`src/rtl/dlx_pipe_pkg.sv`:
```
// Shared definitions for the DLX pipeline: the IF/ID packet layout and the NOP bubble word.
package dlx_pipe_pkg;

   localparam logic [31:0] NOP_INSTR = 32'h5400_0000;
   localparam int          PKT_W     = 96;

   typedef struct packed {
      logic [31:0] pc;
      logic [31:0] pcplus4;
      logic [31:0] instr;
   } fetch_pkt_t;

endpackage

```
`src/rtl/fdb_storage.sv`:
```
// Packet storage for the fetch/decode buffer: one synchronous write port, one async read port.
module fdb_storage
   import dlx_pipe_pkg::*;
#(
   parameter int DEPTH = 2,
   parameter int AW    = $clog2(DEPTH)
) (
   input  logic             clk,
   input  logic             we,
   input  logic [AW-1:0]    waddr,
   input  logic [PKT_W-1:0] wdata,
   input  logic [AW-1:0]    raddr,
   output logic [PKT_W-1:0] rdata
);

   logic [PKT_W-1:0] mem [DEPTH];

   // Data only; validity is tracked by the caller's count, so no reset here.
   always_ff @(posedge clk) begin
      if (we) mem[waddr] <= wdata;
   end

   assign rdata = mem[raddr];

endmodule

```
`src/rtl/fetch_decode_buffer.sv`:
```
// Elastic IF/ID boundary: FIFO of fetch packets with decode backpressure and flush-to-bubble.
module fetch_decode_buffer
   import dlx_pipe_pkg::*;
#(
   parameter int          DEPTH     = 2,
   parameter logic [31:0] NOP_INSTR = dlx_pipe_pkg::NOP_INSTR
) (
   input  logic                     clk,
   input  logic                     reset,
   input  logic [31:0]              pc_in,
   input  logic [31:0]              pcplus4_in,
   input  logic [31:0]              instr_in,
   input  logic                     in_valid,
   output logic                     in_ready,
   input  logic                     flush,
   output logic [31:0]              id_pc,
   output logic [31:0]              id_pcplus4,
   output logic [31:0]              id_instr,
   output logic                     id_valid,
   input  logic                     id_ready,
   output logic [$clog2(DEPTH):0]   occupancy
);

   localparam int AW = $clog2(DEPTH);
   localparam int CW = AW + 1;

   logic [AW-1:0] wr_ptr;
   logic [AW-1:0] rd_ptr;
   logic [CW-1:0] count;
   logic          push;
   logic          pop;
   fetch_pkt_t    wr_pkt;
   fetch_pkt_t    head_pkt;
   logic [PKT_W-1:0] head_raw;

   // Handshake decoded from registered count only, so fetch never sees a path from decode.
   assign in_ready = (count != CW'(DEPTH));
   assign id_valid = (count != '0);
   assign push     = in_valid & in_ready & ~flush;
   assign pop      = id_valid & id_ready & ~flush;

   assign wr_pkt = '{pc: pc_in, pcplus4: pcplus4_in, instr: instr_in};

   fdb_storage #(
      .DEPTH (DEPTH),
      .AW    (AW)
   ) u_storage (
      .clk   (clk),
      .we    (push),
      .waddr (wr_ptr),
      .wdata (wr_pkt),
      .raddr (rd_ptr),
      .rdata (head_raw)
   );

   always_ff @(posedge clk or negedge reset) begin
      if (!reset) begin
         wr_ptr <= '0;
         rd_ptr <= '0;
         count  <= '0;
      end else if (flush) begin
         wr_ptr <= '0;
         rd_ptr <= '0;
         count  <= '0;
      end else begin
         if (push) wr_ptr <= wr_ptr + AW'(1);
         if (pop)  rd_ptr <= rd_ptr + AW'(1);
         count <= count + CW'(push) - CW'(pop);
      end
   end

   // Stale entry contents are masked whenever the buffer is empty.
   assign head_pkt   = head_raw;
   assign id_pc      = id_valid ? head_pkt.pc      : 32'h0;
   assign id_pcplus4 = id_valid ? head_pkt.pcplus4 : 32'h0;
   assign id_instr   = id_valid ? head_pkt.instr   : NOP_INSTR;
   assign occupancy  = count;

endmodule

```
`config.mk`:
```
export PLATFORM = ihp-sg13g2
export DESIGN_NAME = fetch_decode_buffer
export DESIGN_NICKNAME = d
export VERILOG_FILES = /design/src/rtl/dlx_pipe_pkg.sv /design/src/rtl/fdb_storage.sv /design/src/rtl/fetch_decode_buffer.sv
export SDC_FILE = /design/constraint.sdc
export NUM_CORES = 1
export LEC_CHECK = 0
export BUFFER_PORTS_ARGS = -buffer_cell sg13g2_buf_4
export CAP_MARGIN = 20
export CORE_UTILIZATION = 60
export CTS_CLUSTER_DIAMETER = 30
export CTS_CLUSTER_SIZE = 5
export DETAILED_ROUTE_END_ITERATION = 12
export MAX_ROUTING_LAYER = Metal4
export PLACE_DENSITY = 0.87
export SLEW_MARGIN = 20
export SYNTH_ARGS = -nofsm -noshare
export SYNTH_HDL_FRONTEND = slang
export SYNTH_HIERARCHICAL = 1
export SYNTH_SLANG_ARGS = --single-unit
```
`constraint.sdc`:
```
create_clock -name clk -period 2.7 [get_ports clk]
set_clock_uncertainty 0.15 [all_clocks]
set_input_delay 0.27 -clock clk [delete_from_list [all_inputs] [get_ports clk]]
set_output_delay 0.27 -clock clk [all_outputs]
set_load 0.05 [all_outputs]
```
==> summary.md, run 1 <==
| Metric | Value |
|---|---|
| Outcome | finished, violations left |
| Failing checks | max-fanout violations |
| DRC | 0 |
| Crit path DAT | 1700 ps |
| Number of warnings issued by yosys | 4 |
| Crit start category | flop |
| Worst Tran Pin Value | 279.8 ps |
| Die Y-Extent | 203.1 um |
| Slew margin rel. | 0.8884 |
| Num rows | 44 |
| Post-Route Setup TNS | 0 ps |
| Min Tclk post-route | 2125 ps |
| Metal4 WL post-DR | 828 um |
| Post-CTS Setup Bufs | 0 |
| Core Region | 0.02786 sq mm |
| Fmax | 470.6 MHz |
| I/O Pins | 201 |
| Worst Path Max Fanout | 8 |
| Power Density | 395.9 mW/mm^2 |
| Most frequent cell on the critical path | buf_1 |
| Max rail drop VDD | 3.221 mV |
| Port Buf Inserts | 200 |
| Crit. End Element | output pin |
| Main flop type after synthesis | dfrbpq_1 |
| Synth Register Bits | 196 |
| Share of layout cells above drive strength 1 | 0.2054 |
| Synth cell types | 20 |
| Max_cap viols | 0 |
| Leak | 518.0 nW |
| Synth top area share | 0.5662 |
| Pins over their fanout limit | 1 |
| WL per Instance | 29.10 um |
| DRT iter0 DRCs | 318 |
| Design area | 0.02388 sq mm |
| DRT Metal2 WL | 20,620 um |
| Place WS | 955.6 ps |
| Vias post-DR | 6,483 |
| Clk root buf | buf_8 |
| Worst-Skew Late Latency | 370 ps |
| GRT overflow | 0 |
| Worst endpoint required time | 2280 ps |
| GPL Wtd Cong | 0.6876 |
| CP cell instances | or2_1 > buf_1 > buf_1 > buf_1 > and2_1 > buf_4 |
| Final Hold Fails | 0 |
| Commonest cells in the netlist | mux2_1 (289), dfrbpq_1 (196), and2_1 (94) |
| Ant. Diodes | 0 |
| Area post-placement | 0.02072 sq mm |
| Largest net degree at the start of global routing | 17 |
| Reg clk slew, reported paths | 30 ps |
| Max Slew Vio Count | 0 |
| Metal3 wire len | 13,970 um |
| Number of well taps | 0 |
| RSZ-0062 raised after global routing | false |
| Mapped cell area | 0.01696 sq mm |
| Syn_area_per_cell | 26.13 sq um |
| Initial Util | 0.6086 |
| GRT Resource Usage Total | 0.1592 |
| P&R area growth vs syn | 40.83% |
| Die ar. | 0.04126 sq mm |
| Seq/Total Area, Yosys | 0.5662 |
| Detailed Route WL | 35,420 um |
| Cell type with the largest total area after synthesis | dfrbpq_1 |
| Worst path max stage delay | 260 ps |
| Vias in the first global route | 7,207 |
| Count leader, synth | mux2_1 |
| First-pass GRT wire length | 53,980 um |
| Initial antenna violation count | 0 |
| CTS tree | done |
| Vias per cell | 5.327 |
| Cells after synthesis | 649 |
| Total CTS buffers | 49 |
| Final ANT Viol Nets | 0 |
| Final cycle utilization of the critical path | 0.7870 |
| Slowest CP cell | or2_1 |
| DRT Pass-1 Iters | 4 |
| Layout net count | 1,316 |
| Worst hold slack | 51.97 ps |
| Chip Width | 203.1 um |
| Crit path max-delay family | buffers and inverters |
| Top cells by area, synth | dfrbpq_1 (57%), mux2_1 (31%), and2_1 (5.0%) |
| Hold Crit Class | in -> reg |
| # setup viols final | 0 |
| Hpwl dp | 23,350 um |
| Crit Path Class | reg -> out |
| Clk sinks | 196 |
| CP bufs+invs | 4 |
| H-Tree Depth | 5 |
| Maximum clock insertion buffer count | 3 |
| Setup ws final | 575.1 ps |
==> layout by cell type, fill, tap and decap left out <==
cell type	synthesis	layout
tiehi	1	192
nand2_1	2	2
buf_4	7	200
dfrbpq_1	196	196
nor2b_2	1	1
nand2b_1	6	6
buf_1	0	68
buf_16	10	16
or2_1	1	1
a21oi_1	4	4
nand3_1	2	2
mux2_1	289	289
dlygate4sd3_1	0	100
o21ai_1	1	1
xor2_1	1	1
inv_1	1	5
and2_1	94	94
nand3b_1	1	1
a21o_1	2	2
nor2_1	3	3
buf_8	15	33
==> tightest hold or removal path, cell delays in order <==
cell	delay (ps)
buf_4	80
nor2_1	40
a21oi_1	80
a21oi_1	70
==> what timing repair did <==
| action | in CTS | in global routing |
|---|---|---|
| hold endpoints to repair | 200 | 0 |
| resized for setup | 0 | 0 |
| hold buffers | 100 | 0 |
==> layer usage <==
metal / track usage / part of all wire / vias to the layer above
Metal1: - / - / 3367
Metal2: 0.3159 / 0.58 / 2994
Metal3: 0.1591 / 0.39 / 122
Metal4: 0.002597 / 0.023 / 0
Metal5: - / 0 / -
==> path summary, 6_finish.rpt <==
check	start	end	cells past startpoint	slack, ps
worst max register to register	occupancy[0]	u_storage/mem[1][74]	7	920
max in group asynchronous	reset	rd_ptr	2	2070
worst min register to register	u_storage/mem[0][57]	u_storage/mem[0][57]	1	160
worst min-delay path	id_ready	occupancy[0]	4	50
worst max-delay path	occupancy[0]	id_pc[13]	6	580
min in group asynchronous	reset	occupancy[0]	2	310
==> layout make-up <==
| type | instances | area (sq um) |
|---|---|---|
| clock buffer | 49 | 1504 |
| clock inverter | 4 | 21.77 |
| fill | 767 | 3981 |
| inverter | 1 | 5.443 |
| multi-input combinational | 407 | 6325 |
| sequential | 196 | 9602 |
| tie | 192 | 1393 |
| timing repair buffer | 368 | 5030 |
==> flip-flops by register name, indices dropped and copies added, names as in the netlist <==
name / count
u_storage/mem: 192
occupancy: 2
rd_ptr: 1
wr_ptr: 1
==> cell families after synthesis <==
family / Yosys count / share of synthesized area
muxes: 289 / 0.3092
DFF: 196 / 0.5662
and+or+nand+nor: 110 / 0.05874
buffers and inverters: 45 / 0.06035
AOI/OAI and AO/OA: 7 / 0.004173
xor gates and xnor gates: 1 / 0.0008560
other: 1 / 0.0004280
==> power by group <==
part | internal [mW] | switching, mW | total [mW]
clock network | 1.76 | 0.890 | 2.65
registers | 4.82 | 0.265 | 5.08
logic | 0.948 | 0.771 | 1.72
total | 7.53 | 1.93 | 9.45
==> through the flow <==
step	power, mW	utilization	std cells
final	9.454	0.8571	1217
after global routing	9.742	0.8571	1217
after CTS	9.394	0.8571	1217
after detailed placement	6.659	0.7437	1064
after global placement	6.613	0.7437	1064
after floorplan	6.181	-	840
Note: power is estimated with default switching activity, not from simulation.
==> inputs of run 2 (changes only) <==
--- a/config.mk
+++ b/config.mk
@@ -5,14 +5,15 @@
 export SDC_FILE = /design/constraint.sdc
 export NUM_CORES = 1
 export LEC_CHECK = 0
+export ABC_AREA = 1
 export BUFFER_PORTS_ARGS = -buffer_cell sg13g2_buf_4
 export CAP_MARGIN = 20
-export CORE_UTILIZATION = 60
+export CORE_UTILIZATION = 51
 export CTS_CLUSTER_DIAMETER = 30
 export CTS_CLUSTER_SIZE = 5
 export DETAILED_ROUTE_END_ITERATION = 12
 export MAX_ROUTING_LAYER = Metal4
-export PLACE_DENSITY = 0.87
+export PLACE_DENSITY = 0.77
 export SLEW_MARGIN = 20
 export SYNTH_ARGS = -nofsm -noshare
 export SYNTH_HDL_FRONTEND = slang
==> constraint.sdc (replaced) <==
create_clock -name clk -period 1.93 [get_ports clk]
set_clock_uncertainty 0.15 [all_clocks]
set_input_delay 0.193 -clock clk [delete_from_list [all_inputs] [get_ports clk]]
set_output_delay 0.193 -clock clk [all_outputs]
set_load 0.05 [all_outputs]
==> run 2 against run 1 <==
Net effect: the flow still finishes with violations (max-fanout violations); utilization shrank 13 points; synthesized cell count rose by 98%; combinational power increased by 45%; flip-flop and latch count did not move; largest power group unchanged.
==> summary.md, run 2 <==
| Metric | Value |
|---|---|
| Largest reg by FF count | u_storage/mem |
| Clk root buf | buf_8 |
| Final Hold Fails | 0 |
| Final ANT Viol Nets | 0 |
| Num rows | 50 |
| Largest net degree at the start of global routing | 17 |
| Mapped cell area | 0.01885 sq mm |
| Initial Util | 0.5208 |
| DRT Pass-1 Iters | 4 |
| Port Buf Inserts | 200 |
| Vias post-DR | 9,527 |
| Hpwl dp | 30,620 um |
| GRT Resource Usage Total | 0.1440 |
| Vias in the first global route | 9,905 |
| Worst Tran Pin Value | 274.5 ps |
| Max Slew Vio Count | 0 |
| Crit start category | flop |
| Main flop type after synthesis | dfrbpq_1 |
| Worst Path Max Fanout | 8 |
| Max_cap viols | 0 |
| Crit path DAT | 1440 ps |
| Fill cells | 1,671 |
| Top cells by area, synth | dfrbpq_1 (51%), nand2_1 (17%), nand3_1 (9.3%) |
| Largest register FFs | 192 |
| Ant. Diodes | 0 |
| RSZ-0062 raised after global routing | false |
| Commonest cells in the netlist | nand2_1 (448), dfrbpq_1 (196), nand3_1 (194) |
| First-pass GRT wire length | 64,200 um |
| DRT iter0 DRCs | 463 |
| Synth cell types | 21 |
| Syn_area_per_cell | 14.68 sq um |
| Leak | 832.6 nW |
| Reg clk slew, reported paths | 30 ps |
| Outcome | finished, violations left |
| Slew margin rel. | 0.8905 |
| Post-CTS Setup Bufs | 0 |
| Vias per cell | 5.043 |
| Failing checks | max-fanout violations |
| Cells after synthesis | 1,284 |
| Core Region | 0.03620 sq mm |
| Die ar. | 0.05164 sq mm |
| CTS tree | done |
| Layout net count | 1,988 |
| Worst hold slack | 134.8 ps |
| I/O Pins | 201 |
| H-Tree Depth | 5 |
| Fmax | 559.5 MHz |
| Clk sinks | 196 |
| Max rail drop VDD | 7.438 mV |
| Area occupied by multi-input gates | 0.007357 sq mm |
| Pins over their fanout limit | 1 |
| Post-Route Setup TNS | 0 ps |
| Maximum clock insertion buffer count | 3 |
| Number of warnings issued by yosys | 4 |
| Worst-Skew Late Latency | 370 ps |
| Count leader, synth | nand2_1 |
| Power Density | 510.9 mW/mm^2 |
| Crit. End Element | output pin |
| Share of layout cells above drive strength 1 | 0.1662 |
| Final cycle utilization of the critical path | 0.9261 |
| Min Tclk post-route | 1787 ps |
| P&R area growth vs syn | 38.85% |
| Hold Crit Class | reg -> reg |
| Register area | 0.009602 sq mm |
| # setup viols final | 0 |
| WL per Instance | 21.50 um |
| Die Y-Extent | 227.3 um |
| Initial antenna violation count | 0 |
| Most frequent cells in the layout | nand2_1 (448), buf_4 (201), dfrbpq_1 (196), nand3_1 (194), tiehi (192) |
| Number of well taps | 0 |
| GRT overflow | 0 |
| DRC | 0 |
| Seq/Total Area, Yosys | 0.5094 |
| Synth Register Bits | 196 |
| Synth top area share | 0.5094 |
| Detailed Route WL | 40,610 um |
| Worst endpoint required time | 1590 ps |
| Total CTS buffers | 49 |
| Crit Path Class | reg -> out |
| Cell type with the largest total area after synthesis | dfrbpq_1 |
| Chip Width | 227.3 um |
| Commonest non-fill, non-tap cell in the layout | nand2_1 |
| GPL Wtd Cong | 0.6728 |
[run 2: cell types whose count changed in the layout (fill, tap and decap cells not counted), moves of 2 or more]
| cell | previous run | this run |
|---|---|---|
| inv_1 | 5 | 103 |
| nor2_2 | 0 | 2 |
| nor2_1 | 3 | 1 |
| and2_1 | 94 | 0 |
| buf_2 | 0 | 17 |
| nand2_1 | 2 | 448 |
| a21o_1 | 2 | 0 |
| buf_1 | 68 | 139 |
| nor2b_1 | 0 | 94 |
| nand2_2 | 0 | 42 |
| mux2_1 | 289 | 1 |
| nand3_1 | 2 | 194 |
| o21ai_1 | 1 | 97 |
[run 2: metal layers]
layer | vias to the layer above | wire length, um | share of wire | GRT usage
Metal1 | 5197 | - | - | -
Metal2 | 4182 | 22400 | 0.55 | 0.2703
Metal4 | 0 | 984 | 0.024 | 0.0006780
Metal5 | - | 0 | 0 | -
Metal3 | 148 | 17230 | 0.42 | 0.1575
[run 2: report_power, final]
| group | total, mW | switching (mW) | internal (mW) |
|---|---|---|---|
| Combinational | 2.49 | 1.38 | 1.11 |
| Sequential | 7.18 | 0.357 | 6.83 |
| Clock | 3.69 | 1.23 | 2.46 |
[run 2: what timing repair did]
action                                  in CTS  in global routing
endpoints found under the setup margin      62                 39
hold buffers                               100                  0
pin swaps                                    0                  0
hold endpoints to repair                   200                  0
resized for setup                            1                 12
[run 2: worst max-delay path, stage by stage, from the launching register on]
cell and delay, ps:
dfrbpq_1 200, buf_2 160, buf_2 160, buf_1 130, nand2_1 60, o21ai_1 50
nor2b_1 160, buf_4 160
[run 2: cells by family after synthesis]
family,after synthesis,synth area share
xor+xnor,1,0.0007700
flops,196,0.5094
simple gates,788,0.3401
compound gates,100,0.04813
buf+inv,197,0.1003
mux,1,0.0009626
other cells,1,0.0003850
[run 2: layout make-up]
cell class / count / area share
Timing Repair Buffer: 458 / 0.2192
Inverter: 100 / 0.02128
Tie cell: 192 / 0.05324
Clock inverter: 4 / 0.0008319
Clock buffer: 49 / 0.05747
Multi-Input combinational cell: 890 / 0.2811
Sequential cell: 196 / 0.3669
[run 2: path summary, 6_finish.rpt]
check                                      from                   end  slack, ps  depth (start not counted)
setup / recovery                         rd_ptr         id_pcplus4[3]        140                          7
hold / removal             u_storage/mem[0][44]  u_storage/mem[0][44]        130                          2
setup reg to reg                   occupancy[0]  u_storage/mem[0][57]        230                         10
hold reg to reg            u_storage/mem[0][44]  u_storage/mem[0][44]        130                          2
max in group asynchronous                 reset          occupancy[1]       1350                          2
min in group asynchronous                 reset                rd_ptr        260                          2
[run 2: per-stage QoR]
step	setup WS [ps]	power (mW)	cells	instance area (sq um)	util
final	142.5	13.37	1889	26170	0.7231
after global routing	3.356	13.88	1889	26170	0.7231
after CTS	31.07	13.39	1889	26150	0.7224
after detailed placement	210.9	9.551	1736	22990	0.6350
after global placement	257.9	9.469	1736	22990	0.6350
after floorplan	326.1	8.780	1475	20240	-
